### src/rtl/tick_scheduler_if.sv
// Requester-facing bundle of tick_scheduler: configuration requests in,
// grant/expire/busy status and prescaler strobes out.
interface tick_scheduler_if #(
  parameter int NCH   = 4,
  parameter int CNT_W = 16
);
  logic [NCH-1:0]       req;
  logic [NCH*CNT_W-1:0] req_period;
  logic [NCH*2-1:0]     req_scale;
  logic [NCH-1:0]       req_mode;
  logic [NCH-1:0]       req_stop;
  logic [NCH-1:0]       gnt;
  logic [NCH-1:0]       expire;
  logic [NCH-1:0]       busy;
  logic [3:0]           tick;

  modport master (
    output req, req_period, req_scale, req_mode, req_stop,
    input  gnt, expire, busy, tick
  );

  modport slave (
    input  req, req_period, req_scale, req_mode, req_stop,
    output gnt, expire, busy, tick
  );
endinterface

### src/rtl/tick_scheduler.sv
// Multi-channel countdown timers sharing a free-running decade prescaler,
// configured through a single round-robin arbitrated request port.
module tick_scheduler #(
  parameter int NCH   = 4,
  parameter int CNT_W = 16
) (
  input  logic            clk,
  input  logic            reset,
  tick_scheduler_if.slave bus
);
  localparam int PTR_W = (NCH > 1) ? $clog2(NCH) : 1;

  logic [3:0]                d0_q, d1_q, d2_q, d0_d, d1_d, d2_d;
  logic                      t10, t100, t1000;
  logic [3:0]                tick_w;
  logic [PTR_W-1:0]          ptr_q, ptr_d;
  logic [NCH-1:0]            gnt_q, gnt_d;
  logic [NCH-1:0]            expire_q, expire_d;
  logic [NCH-1:0]            active_q, active_d;
  logic [NCH-1:0][CNT_W-1:0] count_q, count_d;
  logic [NCH-1:0][CNT_W-1:0] period_q, period_d;
  logic [NCH-1:0][1:0]       scale_q, scale_d;
  logic [NCH-1:0]            mode_q, mode_d;
  logic [NCH-1:0]            cand;
  logic                      sel_vld;
  logic [PTR_W-1:0]          sel_idx;

  always_comb begin
    t10    = (d0_q == 4'd9);
    t100   = t10 && (d1_q == 4'd9);
    t1000  = t100 && (d2_q == 4'd9);
    tick_w = {t1000, t100, t10, 1'b1};
    d0_d   = t10 ? 4'd0 : d0_q + 4'd1;
    d1_d   = d1_q;
    if (t10) d1_d = (d1_q == 4'd9) ? 4'd0 : d1_q + 4'd1;
    d2_d   = d2_q;
    if (t100) d2_d = (d2_q == 4'd9) ? 4'd0 : d2_q + 4'd1;
  end

  // The channel granted last edge is masked so a requester that drops req
  // one cycle after seeing gnt is not granted twice.
  always_comb begin
    cand    = bus.req & ~gnt_q;
    sel_vld = 1'b0;
    sel_idx = '0;
    for (int k = 0; k < NCH; k++) begin
      int               j;
      logic [PTR_W-1:0] idx;
      j = int'(ptr_q) + k;
      if (j >= NCH) j = j - NCH;
      idx = PTR_W'(j);
      if (!sel_vld && cand[idx]) begin
        sel_vld = 1'b1;
        sel_idx = idx;
      end
    end
    gnt_d = '0;
    ptr_d = ptr_q;
    if (sel_vld) begin
      gnt_d[sel_idx] = 1'b1;
      ptr_d = (sel_idx == PTR_W'(NCH - 1)) ? '0 : sel_idx + 1'b1;
    end
  end

  // A load on the same edge as a countdown strobe takes precedence.
  always_comb begin
    active_d = active_q;
    count_d  = count_q;
    period_d = period_q;
    scale_d  = scale_q;
    mode_d   = mode_q;
    expire_d = '0;
    for (int i = 0; i < NCH; i++) begin
      logic [CNT_W-1:0] p;
      p = bus.req_period[i*CNT_W +: CNT_W];
      if (sel_vld && (sel_idx == PTR_W'(i))) begin
        if (bus.req_stop[i] || (p == '0)) begin
          active_d[i] = 1'b0;
          count_d[i]  = '0;
        end else begin
          active_d[i] = 1'b1;
          count_d[i]  = p;
          period_d[i] = p;
          scale_d[i]  = bus.req_scale[2*i +: 2];
          mode_d[i]   = bus.req_mode[i];
        end
      end else if (active_q[i] && tick_w[scale_q[i]]) begin
        if (count_q[i] > CNT_W'(1)) begin
          count_d[i] = count_q[i] - CNT_W'(1);
        end else begin
          expire_d[i] = 1'b1;
          if (mode_q[i]) begin
            count_d[i] = period_q[i];
          end else begin
            active_d[i] = 1'b0;
            count_d[i]  = '0;
          end
        end
      end
    end
  end

  always_ff @(posedge clk) begin
    if (reset) begin
      d0_q     <= '0;
      d1_q     <= '0;
      d2_q     <= '0;
      ptr_q    <= '0;
      gnt_q    <= '0;
      expire_q <= '0;
      active_q <= '0;
      count_q  <= '0;
    end else begin
      d0_q     <= d0_d;
      d1_q     <= d1_d;
      d2_q     <= d2_d;
      ptr_q    <= ptr_d;
      gnt_q    <= gnt_d;
      expire_q <= expire_d;
      active_q <= active_d;
      count_q  <= count_d;
    end
  end

  // Latched configuration is only consulted while the channel is active.
  always_ff @(posedge clk) begin
    period_q <= period_d;
    scale_q  <= scale_d;
    mode_q   <= mode_d;
  end

  assign bus.gnt    = gnt_q;
  assign bus.expire = expire_q;
  assign bus.busy   = active_q;
  assign bus.tick   = tick_w;
endmodule

### src/flat_wrapper.sv
// flat-port wrapper written by rule: the top's interface ports become plain ports
module tick_scheduler_flat 
#(
  parameter int NCH   = 4,
  parameter int CNT_W = 16
)
  (clk, reset, bus_req, bus_req_period, bus_req_scale, bus_req_mode, bus_req_stop, bus_gnt, bus_expire, bus_busy, bus_tick);
  tick_scheduler_if #(.NCH(NCH), .CNT_W(CNT_W)) bus_i ();
  input  logic clk;
  input  logic reset;
  input wire logic [$bits(bus_i.req)-1:0] bus_req;
  input wire logic [$bits(bus_i.req_period)-1:0] bus_req_period;
  input wire logic [$bits(bus_i.req_scale)-1:0] bus_req_scale;
  input wire logic [$bits(bus_i.req_mode)-1:0] bus_req_mode;
  input wire logic [$bits(bus_i.req_stop)-1:0] bus_req_stop;
  output wire logic [$bits(bus_i.gnt)-1:0] bus_gnt;
  output wire logic [$bits(bus_i.expire)-1:0] bus_expire;
  output wire logic [$bits(bus_i.busy)-1:0] bus_busy;
  output wire logic [$bits(bus_i.tick)-1:0] bus_tick;
  assign bus_i.req = bus_req;
  assign bus_i.req_period = bus_req_period;
  assign bus_i.req_scale = bus_req_scale;
  assign bus_i.req_mode = bus_req_mode;
  assign bus_i.req_stop = bus_req_stop;
  assign bus_gnt = bus_i.gnt;
  assign bus_expire = bus_i.expire;
  assign bus_busy = bus_i.busy;
  assign bus_tick = bus_i.tick;
  tick_scheduler #(.NCH(NCH), .CNT_W(CNT_W)) u_core (.clk(clk), .reset(reset), .bus(bus_i));
endmodule
### config.mk
export PLATFORM = asap7
export DESIGN_NAME = tick_scheduler_flat
export DESIGN_NICKNAME = d
export VERILOG_FILES = /design/src/rtl/tick_scheduler_if.sv /design/src/rtl/tick_scheduler.sv /design/src/flat_wrapper.sv
export SDC_FILE = /design/constraint.sdc
export NUM_CORES = 1
export LEC_CHECK = 0
export BUFFER_PORTS_ARGS = -buffer_cell BUFx2_ASAP7_75t_R
export CORE_UTILIZATION = 35
export CORNER = TC
export DETAILED_ROUTE_END_ITERATION = 6
export GPL_ROUTABILITY_DRIVEN = 0
export PLACE_DENSITY = 0.64
export SLEW_MARGIN = 20
export SYNTH_ARGS = -nofsm -noshare
export SYNTH_HDL_FRONTEND = slang
export SYNTH_SLANG_ARGS = --single-unit
### constraint.sdc
# times in ps, capacitances in fF
create_clock -name clk -period 920 [get_ports clk]
set_clock_uncertainty 10 [all_clocks]
set_input_delay 184 -clock clk [delete_from_list [all_inputs] [get_ports clk]]
set_output_delay 184 -clock clk [all_outputs]
set_load 0.5 [all_outputs]
==> results.txt, run 1 <==
- DR pass1 iterations: 6
- Hold Fails Final Rpt: 0
- For the worst setup path, the data required time is just over 700 ps.
- In the routed layout, each cell is associated on average with a via count of between 8 and 9.
- Max-slew violation total from the final report: 0
- Actual transition at the worst max-transition pin: approximately 180 ps
- Core footprint: between 300 and 400 um2
- Distinct cells, synth: 47
* Switching power: between 300 and 400 uW
- The worst setup path is launched from a flop.
- The detailed router placed 10301 vias in this run.
- Input/output buffers: 100
- Achievable frequency: around 1.9 GHz
- Result of the run: completed
- Sequential cells account for a little under two fifths of the total power.
* Net count after synthesis: 1143
* Max FO, Critical Path: 7
* Routed M4 length: 265 um
- GRT Resource Usage Total: 7.74%
- H-tree depth: 4
- Crit share post-route: 57.0%
- The number of clock buffers added by TritonCTS is 17.
- Commonest cells post-synth: 166 x DFFHQNx1_ASAP7_75t_R, 88 x NAND2x1_ASAP7_75t_R, 76 x INVx1_ASAP7_75t_R, 73 x AO21x1_ASAP7_75t_R, 65 x OAI21x1_ASAP7_75t_R
- Setup repair after global routing left no endpoint under its margin.
- The tool flagged a number of max-cap violations equal to 0.
- For this run, the share of the core covered by cells in the final layout is 38.7%.
- Resized cells post-CTS: 0
- Type of the worst setup path: flop to output port
- Sinks on the clock net: approximately 170
* Crit end category: output port
- Once the floorplan was initialized, standard cells occupied 35.7% of the core.
- Setup violators final: 0
- Adding up every negative setup slack in the final design gives 0 ps.
- Share of power burned in combinational logic: 42.4%
* Pin count of the biggest net entering global routing: 39
- The finished cells cover between 150 and 200 um2.
* Die Area: a little under 500 um2
- Class of the worst hold path: flop to flop
- Hold Crit Start: u_core.period_q[54]$_DFFE_PP_
- The number of global-route vias before repair is 9335.
- Share of final-layout standard cells stronger than drive strength 1: a little over a quarter
- Synthesis Warnings: 1
- Vertical extent of the die: about 22 um
- After detailed routing, the total wire length is just over 3000 um.
- Gate count after technology mapping: around 1100
* Power density over cell area: approximately 7000 nW/um2
* Diode count: 0
- In this run the tightest slew margin relative to its limit is 42.2%.
- Fin crit period: roughly 520 ps
- Post-synthesis to final-layout area growth: 8.38%
* Cell area after synthesis: around 140 um2
* Static leakage: ~120 nW
* Final routed DRC violation total: 0
* Clk Tree Root Cell: BUFx4_ASAP7_75t_R
- Sequential cells were found to cover about a third of the synthesized design area.
- After global routing the overflow that remains totals 0.
- Post-detailed-placement half-perimeter wirelength: between 2000 and 2500 um
- In this run the biggest area consumer among cell types represents 34.4% of the synthesized area.
- After clock tree synthesis, the clock-pin slew on the worst setup and hold paths is between 15 and 20 ps.
* Bufs on Longest Clock Path: 2
* Area after detailed placement: between 100 and 150 um2
- Die Width: around 22 um
- After synthesis, the share of flip-flops with an asynchronous set or reset is 0%.
* Post-synthesis sequential element count: about 170
- Std-Cell Rows: 73
* Skew-Pair Late Insertion Delay: ~89 ps
- Wire length on M2: between 1000 and 1500 um
- Dividing the detail-routed wire length by the instance count gives roughly 2.4 um.
- Synth Area per Inst: around 0.13 um2
- The count of nets left with antenna violations once routing finished came out at 0.
* Post-CTS Repair Setup Buffers: 0
- CTS tree: done
- Library cell with the highest instance count after synthesis: DFFHQNx1_ASAP7_75t_R
- For this run, the leading register cell type out of synthesis is DFFHQNx1_ASAP7_75t_R.
- Number of DRC violations after detailed-routing iteration 0: 170
* Global-route wire length before repair: just under 5000 um
- The worst-case IR drop observed on VDD is 1.60 mV.
- Data arrives at the worst endpoint at 330 ps.
- The routed design uses about 1500 um of M3 wire.
* Number of hold-repair buffers added at the cts stage: 0
- Internal power comes to slightly below 700 uW.
- Tracing the worst setup path back leads to its startpoint at u_core.d0_q[2]$_SDFF_PP0_.
- In the final design database the tool counted roughly 1200 nets.
* Cell accounting for the most synthesized area: DFFHQNx1_ASAP7_75t_R
* Top cells by area in the synthesized netlist: DFFHQNx1_ASAP7_75t_R 34%, AOI221x1_ASAP7_75t_R 6.1%, NAND2x1_ASAP7_75t_R 5.5%, OAI21x1_ASAP7_75t_R 5.4%, AO21x1_ASAP7_75t_R 4.5%
- Switching fraction of total power: 35.5%
- Worst R2R Start: u_core.ptr_q[0]$_SDFFE_PP0P_
- IO Pins: 102
- In this run, the clock network consumes about a fifth of the power.
-- final timing paths --
path / end / slack [ps] / cells after the start
setup reg to reg: u_core.count_q[46]$_SDFFE_PP0P_ / 438 / 7
setup / recovery: bus_tick[2] / 396 / 5
hold reg to reg: u_core.period_q[54]$_DFFE_PP_ / 41 / 1
hold / removal: u_core.period_q[54]$_DFFE_PP_ / 41 / 1
-- per-layer routing --
layer / vias to the layer above / track usage, % / part of all wire, %
M7: - / 0 / 0
M6: 0 / 0 / 0
M5: 0 / 1.98 / 2.7
M4: 81 / 1.93 / 8.6
M2: 5680 / 19.3 / 42
M1: 3964 / - / -
M3: 576 / 14.6 / 47
-- worst max-delay path: stages (launching register included) --
cell	delay, ps
DFFHQNx1_ASAP7_75t_R	75
INVx3_ASAP7_75t_R	16
OR4x2_ASAP7_75t_R	64
OR2x4_ASAP7_75t_R	43
INVx1_ASAP7_75t_R	18
BUFx2_ASAP7_75t_R	22
-- final cells by class --
cell class                      instances  area [um2]
Tie cell                                1      0.0437
Sequential cell                       166        48.4
Clock buffer                           27        5.53
Inverter                               79        3.56
Tap cell                              146        4.26
Clock inverter                          3       0.219
Timing Repair Buffer                  106        7.81
Fill cell                            1864         241
Multi-Input combinational cell        741        82.7
-- metrics by stage --
stage               cells  hold WS (ps)  setup slack, ps  power, mW
finish               1269          41.0              396       1.06
global route         1269          42.5              382       1.09
CTS                  1269          41.4              392       1.06
detailed placement   1239          41.3              333      0.858
global placement     1239          40.9              341      0.855
floorplan            1057          39.6              491      0.820
-- power by group through the flow --
stage / combinational, mW / clock (mW) / sequential (mW)
5_1_grt: 0.470 / 0.215 / 0.409
2_1_floorplan: 0.429 / 0 / 0.391
6_report: 0.449 / 0.207 / 0.404
3_3_place_gp: 0.444 / 0 / 0.411
3_5_place_dp: 0.447 / 0 / 0.411
4_1_cts: 0.448 / 0.209 / 0.404
-- placed cells by master, fill, tap and decap left out, drive strengths merged, types with 4 or more instances in the layout --
cell type and count:
AO32 42, AO31 4, AO21 74, NAND2 91, NOR2 41, AOI21 19
OR2 21, OA21 23, AND5 20, AND2 37, BUF 133, OR5 5
NAND3 12, OR3 51, INV 82, OR4 22, AOI221 42, DFFHQN 166
OA22 5, AND3 59, AOI211 6, AND4 46, XNOR2 28, OAI21 65
OA211 6, XOR2 15
-- kinds of logic (layout without fill, tap and decap cells) --
kind of cell,count (synthesis),in the layout,synth area share (%)
simple gates,405,405,27.8
compound gates,293,293,26.1
flops,166,166,34.4
buf+inv,149,215,6.81
xor+xnor,43,43,4.90
other cells,1,1,0.0311
-- sequential cells by signal (all words and copies together) (netlist names) --
register,count
u_core.ptr_q,2
u_core.scale_q,8
u_core.bus.busy,4
u_core.d2_q,4
u_core.period_q,64
u_core.mode_q,4
u_core.bus.expire,4
u_core.d0_q,4
u_core.count_q,64
u_core.d1_q,4
u_core.bus.gnt,4
Note: power is estimated with default switching activity, not from simulation.
==> run 2, diff against run 1 <==
PLACE_DENSITY = 0.66   (was 0.64)
clock period = 420 ps   (was 920 ps; I/O delays follow)
==> results.txt, run 2 (same netlist as run 1, synthesis figures left out) <==
* Result of the run: completed
- Share of final-layout standard cells stronger than drive strength 1: 28.3% (+1.9 points)
- The depth of the most critical reg-to-reg path came to 6 (-1).
- The data arrival time of the worst path is 307 ps (-23 ps).
- Die Width: 22.1 um (unchanged)
- Total Nets Final: 1223 (+2.1%)
* Fin crit period: between 400 and 500 ps
- Worst slack after detailed placement: 54.9 ps (-278 ps)
- The total internal power is 1.51 mW (+120%).
- The total grt overflow was 0 (unchanged).
* Post-detailed-placement half-perimeter wirelength: 2290 um (+2.7%)
- The critical path's largest stage delay came to 69 ps (-7 ps).
* Crit share post-route: 95.6%
- The worst setup path is of the flop to output port kind.
* Static leakage: 129 nW (+4.0%)
- Final routed DRC violation total: 0 (unchanged)
- Pin count of the biggest net entering global routing: 57 (+46%)
- Bufs on Longest Clock Path: 2 (unchanged)
* GRT Resource Usage Total: 7.80% (+0.062 points)
- Setup repair after global routing left no endpoint under its margin.
* Max-slew violation total from the final report: 0 (unchanged)
- The clock transition at the registers of the reported paths came to 19 ps (+3 ps).
- Achievable frequency: about 2.5 GHz
* Diode count: 0 (unchanged)
- The number of design-rule violations left by the first detailed-router iteration came to 247 (+45%).
* Sinks on the clock net: 166 (unchanged)
- Worst path most repeated cell: INVx1_ASAP7_75t_R
- IO Pins: 102 (unchanged)
- Walking the worst path, the cells encountered are INVx1 -> OR4x1 -> OR2x4 -> INVx1 -> BUFx2.
- Actual transition at the worst max-transition pin: 168 ps (-17.0 ps)
- Number of cells on the worst hold path: 2 (+1)
* Switching fraction of total power: 36.2% (+0.71 points)
* Avg WL per Cell: 2.42 um (-0.69%)
- The number of failing setup endpoints in the final timing report was 0 (unchanged).
- Max FO, Critical Path: 5 (-2)
* Initial cell density of the core: 35.7% (unchanged)
- Launching element type of the critical path: flop
* Cell family contributing the most delay on the critical path: simple AND/OR/NAND/NOR gates
* Via count of the first global-routing pass: 9503 (+1.8%)
- Input/output buffers: 100 (unchanged)
* Global-route wire length before repair: 4910 um (+1.4%)
- The peak supply drop is 4.61 mV (+190%).
* Slew margin rel.: 47.5% (+5.3 points)
- Max-cap violation count: 0 (unchanged)
- WP depth: 5 (unchanged)
* Number of buffers created by CTS: 17 (unchanged)
- The total wirelength of the detailed-routed design is 3140 um (+1.4%).
- The first-pass detailed-route iteration total is 4 (-2).
- The placeable core region came to 394 um2 (unchanged).
- The largest individual stage delay along the critical path comes from the cell DFFHQNx1_ASAP7_75t_R.
* Via count: 10416 (+1.1%)
- Post-synthesis to final-layout area growth: 10.7%
* Power density over cell area: 15200 nW/um2 (+120%)
* Vertical extent of the die: 22.1 um (unchanged)
- Required @ worst endpoint: 326 ps (-400 ps)
- TritonCTS built the clock tree.
- The power dissipated by switching net loads came to 856 uW (+130%).
- The count of buffer and inverter cells on the critical path was 3 (unchanged).
- Flop pwr share: 37.3% (-0.8 points)
* Fraction of power consumed by the clock network: 20.1% (+0.6 points)
- The largest registers in the layout are u_core.count_q: 64 flops, u_core.period_q: 64 flops, u_core.scale_q: 8 flops.
- Die Area: 486 um2 (unchanged)
- Leaving out fill and tap cells, the most frequent cells in the layout are 164 x DFFHQNx1_ASAP7_75t_R, 103 x BUFx2_ASAP7_75t_R, 88 x NAND2x1_ASAP7_75t_R.
* Skew-Pair Late Insertion Delay: 89 ps (about the same)
- The root buffer cell chosen for the clock tree is BUFx4_ASAP7_75t_R.
- The worst setup path is captured at an output port.
- The setup slack of the critical path after layout came to 18.6 ps (-377 ps).
- Number of vias per cell after detailed routing: 8.04 (-0.99%)
* H-tree depth: 4 (unchanged)
- The count of standard-cell rows was 73 (unchanged).
- Setup TNS after final layout: 0 ps (unchanged)
- The fraction of power consumed by combinational cells was 42.6% (+0.2 points).
- Class of the worst hold path: primary input to flop
- Hold Fails Final Rpt: 0 (unchanged)
- Antenna-violating nets left: 0 (unchanged)
* Most common library cell in the layout ignoring fill and taps: DFFHQNx1_ASAP7_75t_R
==> run 2: routing by layer <==
metal	vias up	track usage, %	wire (um)
M5	0	1.98	97
M2	5752	18.3	1260
M7	-	0	0
M3	560	15.7	1530
M6	0	0	0
M1	4016	-	-
M4	88	1.93	248
==> run 2: worst paths after layout <==
check / slack [ps] / from / endpoint
worst max-delay path: 19 / u_core.d1_q[1]$_SDFFE_PP0P_ / bus_tick[2]
worst min-delay path: 7 / bus_req_mode[1] / u_core.mode_q[1]$_DFFE_PP_
worst max register to register: 49 / u_core.d0_q[0]$_SDFF_PP0_ / u_core.count_q[18]$_SDFFE_PP0P_
worst min register to register: 41 / u_core.period_q[48]$_DFFE_PP_ / u_core.period_q[48]$_DFFE_PP_
==> run 2: power by group through the flow <==
stage                     clock, mW  sequential, mW  combinational, mW
after CTS                     0.481           0.882               1.00
after global placement            0           0.899              0.993
final                         0.475           0.882               1.01
after floorplan                   0           0.857              0.939
after detailed placement          0           0.899               1.00
after global routing          0.494           0.892               1.05
==> run 2: timing repair <==
action | 4_1_cts | 5_1_grt
pin swaps | 0 | 1
endpoints found under the hold margin | 0 | 3
hold buffers | 0 | 3
resized for setup | 2 | 0
endpoints found under the setup margin | 2 | 2
setup buffers | 0 | 5
==> run 2: layout make-up <==
cell class / instances / area, um2
sequential: 166 / 48.4
clock inverter: 10 / 1.55
tap: 146 / 4.26
timing repair buffer: 131 / 10.2
inverter: 79 / 3.56
tie: 1 / 0.0437
multi-input combinational: 741 / 82.7
clock buffer: 22 / 5.00
fill: 1867 / 238
==> run 2: metrics by stage <==
step / total power [mW] / std cells / util [%] / hold WS (ps) / cell area, um2
3_3_place_gp: 1.89 / 1256 / 37.7 / 41.0 / 149
2_1_floorplan: 1.80 / 1057 / - / 39.6 / 141
5_1_grt: 2.44 / 1296 / 39.6 / 0.871 / 156
6_report: 2.37 / 1296 / 39.6 / 6.86 / 156
3_5_place_dp: 1.90 / 1256 / 37.7 / 41.7 / 149
4_1_cts: 2.37 / 1288 / 39.4 / 2.24 / 155
==> run 3, diff against run 2 <==
CTS_BUF_LIST = BUFx8_ASAP7_75t_R   (was unset)
MAX_ROUTING_LAYER = M5   (was unset)
PLACE_DENSITY = unset   (was 0.66)
PLACE_DENSITY_LB_ADDON = 0.12   (was unset)
==> results.txt, run 3 (same netlist as run 1, synthesis figures left out) <==
* Initial cell density of the core: 35.7% (unchanged)
- Crit end category: output port
- Achievable frequency: 2.50 GHz (+0.40%)
- The switching part of the total power is 36.9% (+0.75 points).
- Crit share post-route: 95.2% (-0.38 points)
- The number of buffer cells added on primary ports was 100 (unchanged).
- The clock transition at the registers of the reported paths was 17 ps (-2 ps).
- Fraction of power consumed by the clock network: 15.4% (-4.7 points)
- Class of the worst hold path: primary input to flop
- Aggregate routed wire length: 3340 um (+6.4%)
* Max-cap violation count: 0 (unchanged)
* Remaining Overflow, GRT: 0 (unchanged)
* Total power of the final layout: 2.24 mW (-5.4%)
* Fin crit period: 400 ps (-1.60 ps)
- The die area came to 486 um2 (unchanged).
* Max FO, Critical Path: 7 (+2)
- The post-place setup slack is 49.0 ps (-5.87 ps).
- Compared with the post-synthesis result, the final layout area differs by 8.59%.
- The total internal power came to 1.41 mW (-6.6%).
- Setup repair after global routing left no endpoint under its margin.
* Worst slack on hold paths: 25.7 ps (+18.9 ps)
- The pin count of the biggest net entering global routing came to 57 (unchanged).
- The width of the die is 22.1 um (unchanged).
- The cell sitting at the root of the clock tree is a BUFx8_ASAP7_75t_R.
- Number of vias per cell after detailed routing: 7.94 (-1.2%)
* Launch point of the critical path: u_core.d0_q[2]$_SDFF_PP0_
* Hold Fails Final Rpt: 0 (unchanged)
- Result of the run: completed
* CTS tree: done
- Type of the worst setup path: flop to output port
* Post-route worst setup slack: 20.2 ps (+1.60 ps)
- Largest registers in the final layout: u_core.count_q: 64 flops, u_core.period_q: 64 flops, u_core.scale_q: 8 flops
- Highest-count cells in the layout ignoring fill and taps: 165 x DFFHQNx1_ASAP7_75t_R, 100 x BUFx2_ASAP7_75t_R, 88 x NAND2x1_ASAP7_75t_R
* Share of final-layout standard cells stronger than drive strength 1: 27.4% (-0.85 points)
- Layout Cells excl Fill: 1288 (-0.62%)
- The global-route total usage across every layer was 11.0% (+3.2 points).
- Via count of the first global-routing pass: 9389 (-1.2%)
* IO Pins: 102 (unchanged)
- Share of power burned in combinational logic: 45.3% (+2.7 points)
- The wire length per cell after detailed routing came to 2.59 um (+7.1%).
- STA classifies the critical path startpoint as a flop.
* Number of buffers created by CTS: 17 (unchanged)
* Via count: 10226 (-1.8%)
- The first-pass GRT wire length is 5090 um (+3.6%).
- The total leakage power came to 125 nW (-3.8%).
- The cell count after placement is 1256 (unchanged).
- The total setup buffers inserted after CTS was 0 (unchanged).
- Leaving out fill and tap cells, the most frequent cell in the layout is DFFHQNx1_ASAP7_75t_R.
- Actual transition at the worst max-transition pin: 150 ps (-18.0 ps)
- The area of placed instances is 149 um2 (unchanged).
- The sequential fraction of design power came to 39.3% (+2.0 points).
* Vertical extent of the die: 22.1 um (unchanged)
- Power density over cell area: 14600 nW/um2 (-3.6%)
* Setup TNS after final layout: 0 ps (unchanged)
- The first-pass detailed-route iteration total was 4 (unchanged).
- The data arrival time of the worst path is 306 ps (-2 ps).
* Design Area, Final: 153 um2 (-1.9%)
* Core occupancy in the finished layout: 38.8% (-0.76 points)
- The max-slew violation count was 0 (unchanged).
- The count of standard-cell rows came to 73 (unchanged).
* Number of DRC violations after detailed-routing iteration 0: 213 (-14%)
- Sinks on the clock net: 166 (unchanged)
- Total Nets Final: 1215 (-0.65%)
- The number of design rule violations left after detail routing was 0 (unchanged).
- The worst-case clock buffer depth is 2 (unchanged).
- In this run the critical register-to-register path is launched from u_core.count_q[36]$_SDFFE_PP0P_.
- Core footprint: 394 um2 (unchanged)
- The number of nets with antenna violations after routing is 0 (unchanged).
* Hold Crit Start: bus_req_mode[3]
* Switching power: 826 uW (-3.5%)
- Required @ worst endpoint: 326 ps (about the same)
- The peak supply drop was 3.23 mV (-30%).
- Slew margin rel.: 53.2% (+5.6 points)
* Skew-Pair Late Insertion Delay: 69 ps (-19 ps)
* Setup violators final: 0 (unchanged)
* H-tree depth: 4 (unchanged)
- Diode count: 0 (unchanged)
- The placed wire-length estimate is 2410 um (+4.9%).
[run 3: cell types whose count changed in the layout (fill, tap and decap cells not counted), moves of 5 or more]
cell / before / now
BUFx8_ASAP7_75t_R: 0 / 20
BUFx10_ASAP7_75t_R: 17 / 0
BUFx3_ASAP7_75t_R: 23 / 18
INVx2_ASAP7_75t_R: 1 / 6
[run 3: worst max-delay path: stages (launching register included)]
cell and delay (ps):
DFFHQNx1_ASAP7_75t_R 75, INVx3_ASAP7_75t_R 16, OR4x2_ASAP7_75t_R 65, OR2x4_ASAP7_75t_R 44, INVx1_ASAP7_75t_R 15, BUFx2_ASAP7_75t_R 21
[run 3: final timing paths]
kind                                      to  slack (ps)  cells past startpoint
max                              bus_tick[2]          20                      5
min               u_core.mode_q[3]$_DFFE_PP_          26                      2
max reg2reg  u_core.count_q[44]$_SDFFE_PP0P_          54                      6
min reg2reg     u_core.period_q[7]$_DFFE_PP_          41                      1
[run 3: area by class of cell]
cell class                      instances  area, um2
Inverter                               79       3.56
Tap cell                              146       4.26
Sequential cell                       166       48.4
Clock buffer                           20       3.50
Tie cell                                1     0.0437
Fill cell                            1948        241
Clock inverter                         12      0.744
Multi-Input combinational cell        741       82.7
Timing Repair Buffer                  123       9.59
[run 3: power by group through the flow]
stage | clock network (mW) | registers (mW) | logic (mW)
after floorplan | 0 | 0.857 | 0.939
final | 0.344 | 0.879 | 1.01
after CTS | 0.352 | 0.880 | 1.02
after global routing | 0.366 | 0.890 | 1.06
after global placement | 0 | 0.897 | 1.01
after detailed placement | 0 | 0.897 | 1.01
[run 3: layer usage]
layer	share of wire, %	global-route usage [%]	wire (um)	vias up
M1	-	-	-	4000
M2	44	20.1	1470	5677
M3	46	15.8	1540	449
M4	6.4	2.74	215	100
M5	3.4	2.59	115	0
M6	0	-	0	0
M7	0	-	0	-
[run 3: repair_timing]
action | in CTS | in global routing
hold buffers | 0 | 0
setup endpoints to repair | 0 | 1
gates resized for setup | 0 | 1
